### src/rtl/multi_input_accumulator.sv
// Streaming frame accumulator: a registered adder tree reduces each beat of NUM_INPUT lanes,
// and beat sums are accumulated per frame, with one total (plus beat count/overflow) per frame.
module multi_input_accumulator #(
  parameter int NUM_INPUT   = 45,
  parameter int WIDTH_IN    = 16,
  parameter int MAX_BEATS   = 256,
  parameter int TREE_STAGES = 3,
  parameter int WIDTH_TREE  = WIDTH_IN + $clog2(NUM_INPUT),
  parameter int WIDTH_OUT   = WIDTH_TREE + $clog2(MAX_BEATS),
  parameter int WIDTH_CNT   = $clog2(MAX_BEATS + 1)
) (
  input  logic                 clk,
  input  logic                 rst,
  input  logic                 in_valid,
  output logic                 in_ready,
  input  logic                 in_last,
  input  logic                 in_signed,
  input  logic [WIDTH_IN-1:0]  din [NUM_INPUT],
  output logic                 out_valid,
  input  logic                 out_ready,
  output logic [WIDTH_OUT-1:0] dout,
  output logic [WIDTH_CNT-1:0] out_beats,
  output logic                 out_overflow
);

  // Smallest fan-in per level so that TREE_STAGES levels reduce NUM_INPUT lanes to one.
  function automatic int calc_group();
    int found;
    int p;
    found = NUM_INPUT;
    for (int g = NUM_INPUT; g >= 2; g--) begin
      p = 1;
      for (int i = 0; i < TREE_STAGES; i++) begin
        if (p < NUM_INPUT) p = p * g;
      end
      if (p >= NUM_INPUT) found = g;
    end
    return found;
  endfunction

  localparam int GROUP = calc_group();

  function automatic int lvl_cnt(input int s);
    int c;
    c = NUM_INPUT;
    for (int i = 0; i < s; i++) c = (c + GROUP - 1) / GROUP;
    return c;
  endfunction

  function automatic logic signed [WIDTH_TREE-1:0] ext_lane(input logic [WIDTH_IN-1:0] v,
                                                            input logic sgn);
    return sgn ? WIDTH_TREE'($signed(v)) : WIDTH_TREE'(v);
  endfunction

  function automatic logic signed [WIDTH_OUT-1:0] ext_sum(input logic signed [WIDTH_TREE-1:0] s,
                                                          input logic sgn);
    return sgn ? WIDTH_OUT'(s) : WIDTH_OUT'($unsigned(s));
  endfunction

  typedef enum logic {ST_FIRST, ST_MID} state_t;

  state_t state;
  logic   mode_q;
  logic   stall, advance, accept;
  logic   beat_first, beat_mode;

  assign stall      = out_valid && !out_ready;
  assign advance    = !stall;
  assign in_ready   = !rst && !stall;
  assign accept     = in_valid && in_ready;
  assign beat_first = (state == ST_FIRST);
  assign beat_mode  = beat_first ? in_signed : mode_q;

  logic signed [WIDTH_TREE-1:0] lane_ext [NUM_INPUT];
  logic signed [WIDTH_TREE-1:0] tree_nxt [TREE_STAGES][NUM_INPUT];
  logic signed [WIDTH_TREE-1:0] sum_p    [TREE_STAGES][NUM_INPUT];
  logic [TREE_STAGES-1:0]       vld_p, first_p, last_p, mode_p;

  always_comb begin
    for (int l = 0; l < NUM_INPUT; l++) lane_ext[l] = ext_lane(din[l], beat_mode);
  end

  // Level s sums groups of GROUP entries of level s-1; short groups are zero-padded.
  always_comb begin
    for (int s = 0; s < TREE_STAGES; s++) begin
      for (int j = 0; j < NUM_INPUT; j++) begin
        tree_nxt[s][j] = '0;
        for (int k = 0; k < GROUP; k++) begin
          if (j * GROUP + k < lvl_cnt(s)) begin
            if (s == 0) tree_nxt[s][j] = tree_nxt[s][j] + lane_ext[j * GROUP + k];
            else        tree_nxt[s][j] = tree_nxt[s][j] + sum_p[s-1][j * GROUP + k];
          end
        end
      end
    end
  end

  // Tree stages p0..p(TREE_STAGES-1): data and side-band move together.
  always_ff @(posedge clk) begin
    if (advance) begin
      for (int s = 0; s < TREE_STAGES; s++) begin
        for (int j = 0; j < NUM_INPUT; j++) sum_p[s][j] <= tree_nxt[s][j];
        if (s == 0) begin
          first_p[0] <= beat_first;
          last_p[0]  <= in_last;
          mode_p[0]  <= beat_mode;
        end else begin
          first_p[s] <= first_p[s-1];
          last_p[s]  <= last_p[s-1];
          mode_p[s]  <= mode_p[s-1];
        end
      end
    end
  end

  logic signed [WIDTH_OUT-1:0] exit_sum, acc, acc_nxt;
  logic [WIDTH_CNT-1:0]        beat_cnt, cnt_nxt;
  logic                        ovf, ovf_nxt, at_max, exit_first, done_p;

  always_comb begin
    exit_first = first_p[TREE_STAGES-1];
    exit_sum   = ext_sum(sum_p[TREE_STAGES-1][0], mode_p[TREE_STAGES-1]);
    at_max     = (beat_cnt == WIDTH_CNT'(MAX_BEATS));
    acc_nxt    = exit_first ? exit_sum : acc + exit_sum;
    cnt_nxt    = exit_first ? WIDTH_CNT'(1) : (at_max ? beat_cnt : beat_cnt + WIDTH_CNT'(1));
    ovf_nxt    = exit_first ? 1'b0 : (ovf || at_max);
  end

  always_ff @(posedge clk) begin
    if (rst) begin
      state        <= ST_FIRST;
      mode_q       <= 1'b0;
      vld_p        <= '0;
      acc          <= '0;
      beat_cnt     <= '0;
      ovf          <= 1'b0;
      done_p       <= 1'b0;
      out_valid    <= 1'b0;
      dout         <= '0;
      out_beats    <= '0;
      out_overflow <= 1'b0;
    end else if (advance) begin
      if (accept) begin
        if (beat_first) mode_q <= in_signed;
        state <= in_last ? ST_FIRST : ST_MID;
      end
      for (int s = 0; s < TREE_STAGES; s++) begin
        if (s == 0) vld_p[0] <= accept;
        else        vld_p[s] <= vld_p[s-1];
      end
      // Accumulate stage: consumes the tree exit.
      if (vld_p[TREE_STAGES-1]) begin
        acc      <= acc_nxt;
        beat_cnt <= cnt_nxt;
        ovf      <= ovf_nxt;
      end
      done_p <= vld_p[TREE_STAGES-1] && last_p[TREE_STAGES-1];
      // Output stage: a completed frame reloads even while the previous result is being popped.
      if (done_p) begin
        out_valid    <= 1'b1;
        dout         <= acc;
        out_beats    <= beat_cnt;
        out_overflow <= ovf;
      end else if (out_ready) begin
        out_valid <= 1'b0;
      end
    end
  end

endmodule

### config.mk
export PLATFORM = ihp-sg13g2
export DESIGN_NAME = multi_input_accumulator
export DESIGN_NICKNAME = d
export VERILOG_FILES = /design/src/rtl/multi_input_accumulator.sv
export SDC_FILE = /design/constraint.sdc
export NUM_CORES = 2
export LEC_CHECK = 0
export BUFFER_PORTS_ARGS = -buffer_cell sg13g2_buf_2
export CAP_MARGIN = 30
export CORE_MARGIN = 35
export CORE_UTILIZATION = 60
export CTS_BUF_LIST = sg13g2_buf_8
export CTS_CLUSTER_SIZE = 7
export DETAILED_ROUTE_END_ITERATION = 10
export GPL_ROUTABILITY_DRIVEN = 0
export PLACE_DENSITY = 0.87
export SLEW_MARGIN = 25
export SYNTH_ARGS = -nofsm -noshare
export SYNTH_HDL_FRONTEND = slang
export SYNTH_SLANG_ARGS = --single-unit
export TNS_END_PERCENT = 5
### constraint.sdc
create_clock -name clk -period 5.1 [get_ports clk]
set_input_delay 1.02 -clock clk [delete_from_list [all_inputs] [get_ports clk]]
set_output_delay 1.02 -clock clk [all_outputs]
set_load 0.005 [all_outputs]
### ihp-sg13g2_excerpts/config.mk
# From ihp-sg13g2/config.mk (excerpt)
# A value set with ?= is a default, which the design's own settings replace.
export DONT_USE_CELLS += \
sg13g2_lgcp_1 \
sg13g2_sighold \
sg13g2_slgcp_1 \
sg13g2_dfrbp_2
export MIN_ROUTING_LAYER    ?= Metal2
export MAX_ROUTING_LAYER    ?= Metal5
### ihp-sg13g2_excerpts/tech.lef
# From ihp-sg13g2/lef/sg13g2_tech.lef (excerpt)
LAYER Metal2
  TYPE ROUTING ;
  DIRECTION VERTICAL ;
  PITCH 0.48 ;
  WIDTH 0.20 ;
END Metal2
LAYER Metal3
  TYPE ROUTING ;
  DIRECTION HORIZONTAL ;
  PITCH 0.42 ;
  WIDTH 0.20 ;
END Metal3
LAYER Metal4
  TYPE ROUTING ;
  DIRECTION VERTICAL ;
  PITCH 0.48 ;
  WIDTH 0.20 ;
END Metal4
LAYER Metal5
  TYPE ROUTING ;
  DIRECTION HORIZONTAL ;
  PITCH 0.42 ;
  WIDTH 0.20 ;
END Metal5
# From ihp-sg13g2/lef/sg13g2_stdcell.lef (excerpt)
SITE CoreSite
  CLASS CORE ;
  SIZE 0.48 BY 3.78 ;
END CoreSite
### ihp-sg13g2_excerpts/setRC.tcl
# From ihp-sg13g2/setRC.tcl (excerpt)
# kohm/um and pF/um, for estimates until the routed wires are extracted.
set_layer_rc -layer Metal2 -resistance 2.53519E-03 -capacitance 1.69121E-04
set_layer_rc -layer Metal3 -resistance 1.54329E-03 -capacitance 1.82832E-04
set_layer_rc -layer Metal4 -resistance 6.31424E-04 -capacitance 1.66454E-04
set_layer_rc -layer Metal5 -resistance 6.84051E-04 -capacitance 8.57431E-05
set_wire_rc -signal -resistance 2.07259E-03 -capacitance 1.73072E-04
set_wire_rc -clock -resistance 2.48603E-03 -capacitance 1.44812E-04
### ihp-sg13g2_excerpts/cells.lib
/* An excerpt, not the whole library; the values are those that the flow read. It holds, for a
   selection of cell families, the type with the most instances after synthesis. It also covers part
   of the worst setup path after synthesis. Delay tables are given for some arcs of that path, cut
   to the rows and columns near its slews and loads. Where several tables fit an arc's edges, the
   slowest sets its delay; tables that set no delay on this path are left out. Further tables are
   examples, with their first few index points only. Everything else is left out. */
/* ihp-sg13g2/lib/sg13g2_stdcell_typ_1p20V_25C.lib */
library (sg13g2_stdcell_typ_1p20V_25C) {
  delay_model : table_lookup;
  capacitive_load_unit (1,pf);
  leakage_power_unit : "1pW";
  time_unit : "1ns";
  voltage_unit : "1V";
  input_threshold_pct_fall : 50;
  input_threshold_pct_rise : 50;
  nom_temperature : 25;
  nom_voltage : 1.2;
  output_threshold_pct_fall : 50;
  output_threshold_pct_rise : 50;
  slew_lower_threshold_pct_fall : 20;
  slew_lower_threshold_pct_rise : 20;
  slew_upper_threshold_pct_fall : 80;
  slew_upper_threshold_pct_rise : 80;
  operating_conditions (sg13g2_stdcell_typ_1p20V_25C) {
    process : 1;
    temperature : 25;
    voltage : 1.2;
  }
  power_lut_template (POWER_7x7ds1) {
    variable_1 : input_transition_time;
    variable_2 : total_output_net_capacitance;
  }
  lu_table_template (TIMING_DELAY_7x7ds1) {
    variable_1 : input_net_transition;
    variable_2 : total_output_net_capacitance;
  }
  cell (sg13g2_a21oi_1) {
    area : 9.072;
    cell_leakage_power : 114.477;
    pin (Y) {
      direction : "output";
      function : "!((A1*A2)+B1)";
    }
    pin (A1) {
      direction : "input";
      capacitance : 0.00301392;
      rise_capacitance : 0.00298592;
      fall_capacitance : 0.00304192;
    }
    pin (A2) {
      direction : "input";
      capacitance : 0.00304949;
      rise_capacitance : 0.00309582;
      fall_capacitance : 0.00300316;
    }
    pin (B1) {
      direction : "input";
      capacitance : 0.00287829;
      rise_capacitance : 0.0029488;
      fall_capacitance : 0.00280779;
    }
  }
  cell (sg13g2_a22oi_1) {
    area : 10.8486;
    pin (Y) {
      direction : "output";
      function : "!((A1*A2)+(B1*B2))";
      timing () {
        related_pin : "B2";
        timing_sense : negative_unate;
        timing_type : combinational;
        when : "(A1 * !A2)";
        cell_rise (TIMING_DELAY_7x7ds1) {
          index_1 ("0.0186, 0.0966");
          index_2 ("0.001, 0.0234, 0.039");
          values ( \
            "0.0488768, 0.181292, 0.271338", \
            "0.0767183, 0.216653, 0.307048" \
          );
        }
      }
    }
    pin (A1) {
      direction : "input";
      capacitance : 0.00310361;
      rise_capacitance : 0.00308057;
      fall_capacitance : 0.00312665;
    }
    pin (A2) {
      direction : "input";
      capacitance : 0.00309569;
      rise_capacitance : 0.00314706;
      fall_capacitance : 0.00304433;
    }
    pin (B1) {
      direction : "input";
      capacitance : 0.00303787;
      rise_capacitance : 0.00317505;
      fall_capacitance : 0.0029007;
    }
    pin (B2) {
      direction : "input";
      capacitance : 0.00301539;
      rise_capacitance : 0.00307879;
      fall_capacitance : 0.002952;
    }
  }
  cell (sg13g2_buf_1) {
    area : 7.2576;
    cell_leakage_power : 110.317;
    pin (X) {
      direction : "output";
      function : "A";
    }
    pin (A) {
      direction : "input";
      capacitance : 0.00226339;
      rise_capacitance : 0.00229273;
      fall_capacitance : 0.00223405;
    }
  }
  cell (sg13g2_buf_2) {
    area : 9.072;
    pin (X) {
      direction : "output";
      function : "A";
      timing () {
        related_pin : "A";
        timing_sense : positive_unate;
        timing_type : combinational;
        cell_fall (TIMING_DELAY_7x7ds1) {
          index_1 ("0.0186, 0.0966, 0.174");
          index_2 ("0.001, 0.0468");
          values ( \
            "0.0610477, 0.122568", \
            "0.0973287, 0.160149", \
            "0.121182, 0.185907" \
          );
        }
      }
    }
    pin (A) {
      direction : "input";
      capacitance : 0.00261926;
      rise_capacitance : 0.002663;
      fall_capacitance : 0.00257552;
    }
  }
  cell (sg13g2_nand4_1) {
    area : 10.8864;
    pin (Y) {
      direction : "output";
      function : "!(A*B*C*D)";
      timing () {
        related_pin : "D";
        timing_sense : negative_unate;
        timing_type : combinational;
        cell_fall (TIMING_DELAY_7x7ds1) {
          index_1 ("0.0186, 0.0966, 0.174");
          index_2 ("0.001, 0.0234");
          values ( \
            "0.0829563, 0.26089", \
            "0.108794, 0.289985", \
            "0.1265, 0.313436" \
          );
        }
      }
    }
    pin (A) {
      direction : "input";
      capacitance : 0.00287103;
      rise_capacitance : 0.00290247;
      fall_capacitance : 0.00283958;
    }
    pin (B) {
      direction : "input";
      capacitance : 0.00301034;
      rise_capacitance : 0.00310698;
      fall_capacitance : 0.00291369;
    }
    pin (C) {
      direction : "input";
      capacitance : 0.00302907;
      rise_capacitance : 0.00313842;
      fall_capacitance : 0.00291972;
    }
    pin (D) {
      direction : "input";
      capacitance : 0.00299934;
      rise_capacitance : 0.00312127;
      fall_capacitance : 0.00287742;
    }
  }
  cell (sg13g2_nor2_1) {
    area : 7.2576;
    cell_leakage_power : 82.9235;
    pin (Y) {
      direction : "output";
      function : "!(A+B)";
      internal_power () {
        related_pin : "B";
        rise_power (POWER_7x7ds1) {
          index_1 ("0.0186, 0.0966, 0.174");
          index_2 ("0.001, 0.0234, 0.039");
          values ( \
            "0.00214703, 0.00254861, 0.00255102", \
            "0.00206685, 0.00230515, 0.00233929", \
            "0.00221496, 0.00228389, 0.00230219" \
          );
        }
      }
    }
    pin (A) {
      direction : "input";
      capacitance : 0.00304068;
      rise_capacitance : 0.00301218;
      fall_capacitance : 0.00306918;
    }
    pin (B) {
      direction : "input";
      capacitance : 0.00291906;
      rise_capacitance : 0.00299277;
      fall_capacitance : 0.00284534;
    }
  }
  cell (sg13g2_nor3_1) {
    area : 9.072;
    pin (Y) {
      direction : "output";
      function : "!(A+B+C)";
      timing () {
        related_pin : "B";
        timing_sense : negative_unate;
        timing_type : combinational;
        cell_rise (TIMING_DELAY_7x7ds1) {
          index_1 ("0.0186, 0.0966, 0.174");
          index_2 ("0.001, 0.0234");
          values ( \
            "0.0713288, 0.270165", \
            "0.0964829, 0.298894", \
            "0.112423, 0.325133" \
          );
        }
      }
    }
    pin (A) {
      direction : "input";
      capacitance : 0.00301098;
      rise_capacitance : 0.00297013;
      fall_capacitance : 0.00305182;
    }
    pin (B) {
      direction : "input";
      capacitance : 0.00302226;
      rise_capacitance : 0.00301265;
      fall_capacitance : 0.00303188;
    }
    pin (C) {
      direction : "input";
      capacitance : 0.00289876;
      rise_capacitance : 0.00297618;
      fall_capacitance : 0.00282134;
    }
  }
  cell (sg13g2_o21ai_1) {
    area : 9.072;
    cell_leakage_power : 126.64;
    pin (Y) {
      direction : "output";
      function : "!((A1+A2)*B1)";
      timing () {
        related_pin : "A1";
        timing_sense : negative_unate;
        timing_type : combinational;
        cell_fall (TIMING_DELAY_7x7ds1) {
          index_1 ("0.0966, 0.174, 0.3294");
          index_2 ("0.001, 0.0234");
          values ( \
            "0.0732122, 0.176555", \
            "0.089886, 0.206298", \
            "0.11147, 0.254549" \
          );
        }
      }
    }
    pin (A1) {
      direction : "input";
      capacitance : 0.00337155;
      rise_capacitance : 0.00346418;
      fall_capacitance : 0.00327892;
    }
    pin (A2) {
      direction : "input";
      capacitance : 0.0033406;
      rise_capacitance : 0.00352754;
      fall_capacitance : 0.00315366;
    }
    pin (B1) {
      direction : "input";
      capacitance : 0.00320963;
      rise_capacitance : 0.00329962;
      fall_capacitance : 0.00311964;
    }
  }
  cell (sg13g2_or2_1) {
    area : 9.072;
    pin (X) {
      direction : "output";
      function : "(A+B)";
      timing () {
        related_pin : "A";
        timing_sense : positive_unate;
        timing_type : combinational;
        cell_fall (TIMING_DELAY_7x7ds1) {
          index_1 ("0.0186, 0.0966");
          index_2 ("0.001, 0.0234");
          values ( \
            "0.0927283, 0.157376", \
            "0.122088, 0.187558" \
          );
        }
      }
    }
    pin (A) {
      direction : "input";
      capacitance : 0.00246875;
      rise_capacitance : 0.0024593;
      fall_capacitance : 0.00247819;
    }
    pin (B) {
      direction : "input";
      capacitance : 0.00229712;
      rise_capacitance : 0.00234896;
      fall_capacitance : 0.00224527;
    }
  }
  cell (sg13g2_xnor2_1) {
    area : 14.5152;
    cell_leakage_power : 194.767;
    pin (Y) {
      direction : "output";
      function : "!(A^B)";
      timing () {
        related_pin : "B";
        timing_sense : positive_unate;
        timing_type : combinational;
        when : "A";
        cell_rise (TIMING_DELAY_7x7ds1) {
          index_1 ("0.0186, 0.0966");
          index_2 ("0.001, 0.0234");
          values ( \
            "0.0680719, 0.134896", \
            "0.100331, 0.168662" \
          );
        }
      }
      internal_power () {
        related_pin : "B";
        rise_power (POWER_7x7ds1) {
          index_1 ("0.0186, 0.0966, 0.174");
          index_2 ("0.001, 0.0234");
          values ( \
            "0.00795466, 0.0079216", \
            "0.00761747, 0.00777512", \
            "0.00762305, 0.00778906" \
          );
        }
      }
    }
    pin (A) {
      direction : "input";
      capacitance : 0.00562179;
      rise_capacitance : 0.00565498;
      fall_capacitance : 0.0055886;
    }
    pin (B) {
      direction : "input";
      capacitance : 0.00508831;
      rise_capacitance : 0.00510961;
      fall_capacitance : 0.00506701;
    }
  }
}
; ---- The excerpt's cells in the synthesized netlist
[synth_cells_by_type]
columns = lib_cell, n, total_area_um2
row1 = xnor2_1, 1136, 16489.3
row2 = nor2_1, 1090, 7910.8
row3 = buf_1, 893, 6481.0
row4 = a21oi_1, 828, 7511.6
row5 = o21ai_1, 789, 7157.8
row6 = a22oi_1, 151, 1638.1
row7 = nor3_1, 147, 1333.6
row8 = or2_1, 146, 1324.5
row9 = buf_2, 137, 1242.9
row10 = nand4_1, 48, 522.5
row11 = other types (27), 2871, 44518.1
row12 = all cells, 8236, 96130.3

; ---- Slew, load and delay along the worst setup path after synthesis
; No wires, ideal clock.
[synth_launch]
path_type = input to register
port_arrival_ns = 1.0200
[synth_arcs]
columns = lib_cell, arc, edges, input_transition_ns, fanout, output_load_pF, cell_delay_ns
row1 = xnor2_1, A->Y, rise->rise, 0.0000, 1, 0.0051, 0.0780
row2 = xnor2_1, B->Y, rise->rise, 0.0707, 2, 0.0079, 0.1106
row3 = xor2_1, B->X, rise->rise, 0.1014, 3, 0.0134, 0.1801
row4 = mux2_1, S->X, rise->fall, 0.1380, 1, 0.0028, 0.1886
row5 = a21o_1, A2->X, fall->fall, 0.0349, 1, 0.0022, 0.1107
row6 = buf_1, A->X, fall->fall, 0.0255, 3, 0.0086, 0.0744
row7 = a21oi_1, A2->Y, fall->rise, 0.0368, 3, 0.0099, 0.1145
row8 = o21ai_1, A1->Y, rise->fall, 0.1116, 1, 0.0028, 0.0848
row9 = a21o_1, A2->X, fall->fall, 0.0464, 1, 0.0029, 0.1173
row10 = a221oi_1, B1->Y, fall->rise, 0.0280, 1, 0.0027, 0.1136
row11 = buf_2, A->X, rise->rise, 0.1038, 6, 0.0189, 0.1237
row12 = a21o_1, A1->X, rise->rise, 0.0525, 1, 0.0029, 0.1025
row13 = (+5 left out), n/a, n/a, n/a, n/a, n/a, n/a
row14 = buf_1, A->X, fall->fall, 0.0750, 3, 0.0087, 0.0957
row15 = nand4_1, B->Y, fall->rise, 0.0382, 1, 0.0035, 0.0460
row16 = o21ai_1, A2->Y, rise->fall, 0.0423, 1, 0.0026, 0.0533
row17 = buf_2, A->X, fall->fall, 0.0391, 5, 0.0143, 0.0886
row18 = or2_1, A->X, fall->fall, 0.0356, 1, 0.0022, 0.1027
row19 = buf_1, A->X, fall->fall, 0.0260, 3, 0.0115, 0.0817
row20 = a22oi_1, B2->Y, fall->rise, 0.0451, 1, 0.0031, 0.0711
row21 = nand4_1, D->Y, rise->fall, 0.0692, 2, 0.0083, 0.1585
row22 = a21o_1, A1->X, fall->fall, 0.1294, 2, 0.0085, 0.1524
row23 = a221oi_1, B2->Y, fall->rise, 0.0440, 2, 0.0087, 0.1859
row24 = a221oi_1, B2->Y, rise->fall, 0.1780, 1, 0.0030, 0.1116
row25 = nor3_1, B->Y, fall->rise, 0.0852, 1, 0.0014, 0.0965
[synth_capture]
arrival_ns = 4.1877
required_time_ns = 4.9698
slack_ns = 0.7821

==> reports/qor.csv <==
metric,value,unit
crit path time final,4.752,ns
"Hold Vio Cnt, Final",0,
maximum VDD drop,14.85,mV
failing checks,fanout limit,
clock latency on the worst-skew pair,0.37,ns
CORE AREA,0.1587,mm^2
via count,53250,
Setup CP Type,in -> reg,
n_taps,0,
Die W,470.3,um
final core occ,0.6383,
Post-Syn Area,0.09614,mm^2
total global routing overflow,0,
FF-to-FF path depth,22,
Clock Skews,0.01128,ns
crit path capture,sum_p[0][65],
reg2reg setup slack,0.75,ns
I/O pin cnt,768,
CTS tree,done,
final antenna-violating net count,0,
WL/cell,24.59,um
Detailed Place HPWL,183.0,mm
fillers,8644,
drt total wl,212.9,mm
Critical Path RT,5.33,ns
CP Launch Point,din[97],
Remaining DRCs,0,
syn_area_per_cell,11.67,um^2
Leakage,4070,nW
top_reg_cell synth,dfrbpq_1,
clk root buf,buf_8,
Cells after Synth,8236,
clk slew on worst S/H paths,0.03,ns
r2r startpoint,sum_p[0][111],
status,"finished, violations left",
cell area power density,274.7,mW/mm^2
worst path arrival time,4.99,ns
Min Hold Slack,0.2861,ns
nets,9376,
fmax,210.4,MHz
Critical Path Fanout Max,7,
synth warn,1,
final worst path period share,0.9319,
crit-path cells,buf_2 -> xnor2_1 -> xnor2_1 -> xor2_1 -> mux2_1 -> a21o_1 -> a21oi_1 -> o21ai_1 -> nor2b_1 -> a221oi_1 -> a21o_1 -> a221oi_1 -> a221oi_1 -> buf_1 -> nand4_1 -> nand4_1 -> o21ai_1 -> or2_1 -> a22oi_1 -> nand4_1 -> a21o_1 -> a221oi_1 -> a221oi_1 -> nor3_1,
worst stage delay on the critical path,0.31,ns
wire length on Metal2,111.4,mm
drt pass-1 iters,7,
CP max stage cell,a221oi_1,
Most common cell on crit path,a221oi_1,
CTS max path bufs,3,
HP Start,mode_p[1],
TritonCTS Sinks,410,
pins over their fanout limit,1,
via density per instance,6.152,
GRT Total Usage,0.1180,
Yosys cell types,37,
Area Growth Syn to Fin,5.375,%
vias in the first global route,49080,
actual slew at the worst max-slew pin,0.8318,ns
CP endpoint kind,register,
largest net degree at the start of global routing,17,
DIE HEIGHT,470.3,um
Metal4 wire length,11.52,mm
IO Port Bufs,767,
global-route wire length before repair,321.6,mm
RSZ-0062 raised after global routing,false,
Reg2Reg Capture Point,sum_p[1][241],
CTS resizes,0,
Final setup viols,0,
top layer in use,Metal5,
"Seq/Total Area, Yosys",0.2089,
diode count,0,
Initial Utilization,0.6058,
H-tree depth,4,
synthesized flop and latch total,410,
Final Slew Violations,0,
DR WL Metal3,89.82,mm
critical path startpoint category,primary input,
Maximum Capacitance Violations,0,
worst min-delay path class,reg -> reg,
initial antenna violation count,1,
row cnt,105,
Die Area,0.2212,mm^2
DRT iter0 DRCs,3229,
Slew headroom,0.6683,
share of cells above drive strength 1,0.1025,
CTS Buf Count,76,
[per-layer routing]
layer / vias to the layer above / GRT usage
Metal3: 1935 / 0.1807
Metal4: 20 / 0.005006
Metal1: 27690 / -
Metal2: 23610 / 0.2974
Metal5: - / 0
[how the worst min path moves through the flow]
stage          cells after the start         end
2_1_floorplan                      2  first_p[2]
3_3_place_gp                       2   mode_p[1]
3_5_place_dp                       2   mode_p[1]
4_1_cts                            2   mode_p[1]
6_report                           2   mode_p[1]
5_1_grt                            2   mode_p[1]
[kinds of logic (layout without fill, tap and decap cells)]
family	count (synthesis)	after routing	synth area share
flops	410	410	0.2089
other cells	1	410	0.00007550
compound gates	2116	2116	0.2185
simple gates	2915	2915	0.2498
mux	83	83	0.01568
buf+inv	1364	1375	0.1036
xor+xnor	1347	1347	0.2034
[critical path, delay by kind of cell]
kind / cells / cell delay, ns
AOI/OAI and AO/OA: 12 / 2.13
buffers and inverters: 2 / 0.21
xor gates and xnor gates: 3 / 0.43
muxes: 1 / 0.21
and+or+nand+nor: 6 / 0.99
[Yosys cell counts (10+ instances only)]
| master | count | area (um^2) |
|---|---|---|
| xnor2_1 | 1136 | 16490 |
| nor2_1 | 1090 | 7911 |
| buf_1 | 893 | 6481 |
| a21oi_1 | 828 | 7512 |
| o21ai_1 | 789 | 7158 |
| nand2_1 | 740 | 5371 |
| dfrbpq_1 | 410 | 20090 |
| inv_1 | 293 | 1595 |
| xor2_1 | 211 | 3063 |
| a21o_1 | 194 | 2464 |
| and2_1 | 176 | 1597 |
| nand3_1 | 166 | 1506 |
| a22oi_1 | 151 | 1638 |
| nor3_1 | 147 | 1334 |
| or2_1 | 146 | 1325 |
| a221oi_1 | 145 | 2105 |
| buf_2 | 137 | 1243 |
| nand2b_1 | 115 | 1043 |
| nor2b_1 | 84 | 762.0 |
| mux2_1 | 82 | 1488 |
| nor4_1 | 55 | 598.8 |
| nand4_1 | 48 | 522.5 |
| and3_1 | 37 | 469.9 |
| or3_1 | 37 | 469.9 |
| buf_4 | 36 | 522.5 |
| and4_1 | 17 | 246.8 |
| nand3b_1 | 15 | 190.5 |
| or4_1 | 14 | 203.2 |
| nor4_2 | 10 | 217.7 |
[power by group]
group          switching, W  internal, W  total (W)
combinational        0.0106      0.00760     0.0182
clock              0.000882      0.00117    0.00205
sequential         0.000997      0.00662    0.00762
[cell type report]
cell class              count  area (um^2)  share of cell area
tie cells                 410         2976             0.02937
multi-input cells        6461        66080              0.6523
flip-flops and latches    410        20090              0.1983
clock inverters             3        16.33           0.0001612
inverters                 293         1595             0.01574
clock buffers              81         1911             0.01886
repair buffers            998         8637             0.08525
[what timing repair did]
item / 4_1_cts / 5_1_grt
hold buffers: 0 / 0
setup endpoints to repair: 0 / 1
setup buffers: 0 / 1
[state kept, by name, indices dropped and copies added (netlist names), 3 cells and up]
name / count
acc: 30
beat_cnt: 9
dout: 30
first_p: 3
last_p: 3
mode_p: 3
out_beats: 9
sum_p: 314
vld_p: 3
[cell usage in the layout (no fill, tap or decap), types with 166 or more instances in the layout]
cell / n
a21o_1: 194
a21oi_1: 828
and2_1: 176
buf_1: 230
buf_2: 768
dfrbpq_1: 410
inv_1: 296
nand2_1: 740
nand3_1: 166
nor2_1: 1090
o21ai_1: 789
tiehi: 410
xnor2_1: 1136
xor2_1: 211
[metrics by stage]
| stage | power [W] | cell area [um^2] | setup WS [ns] | setup TNS, ns | std cells |
|---|---|---|---|---|---|
| 6_report | 0.02783 | 101300 | 0.3475 | 0 | 8656 |
| 5_1_grt | 0.03021 | 101300 | 0.06404 | 0 | 8656 |
| 4_1_cts | 0.02783 | 101300 | 0.3531 | 0 | 8655 |
| 3_5_place_dp | 0.02568 | 99370 | -0.06503 | -0.08244 | 8571 |
| 3_3_place_gp | 0.02492 | 99370 | 0.1411 | 0 | 8571 |
| 2_1_floorplan | 0.02309 | 99100 | 0.7821 | 0 | 8645 |
(Power assumes the default switching activity.)
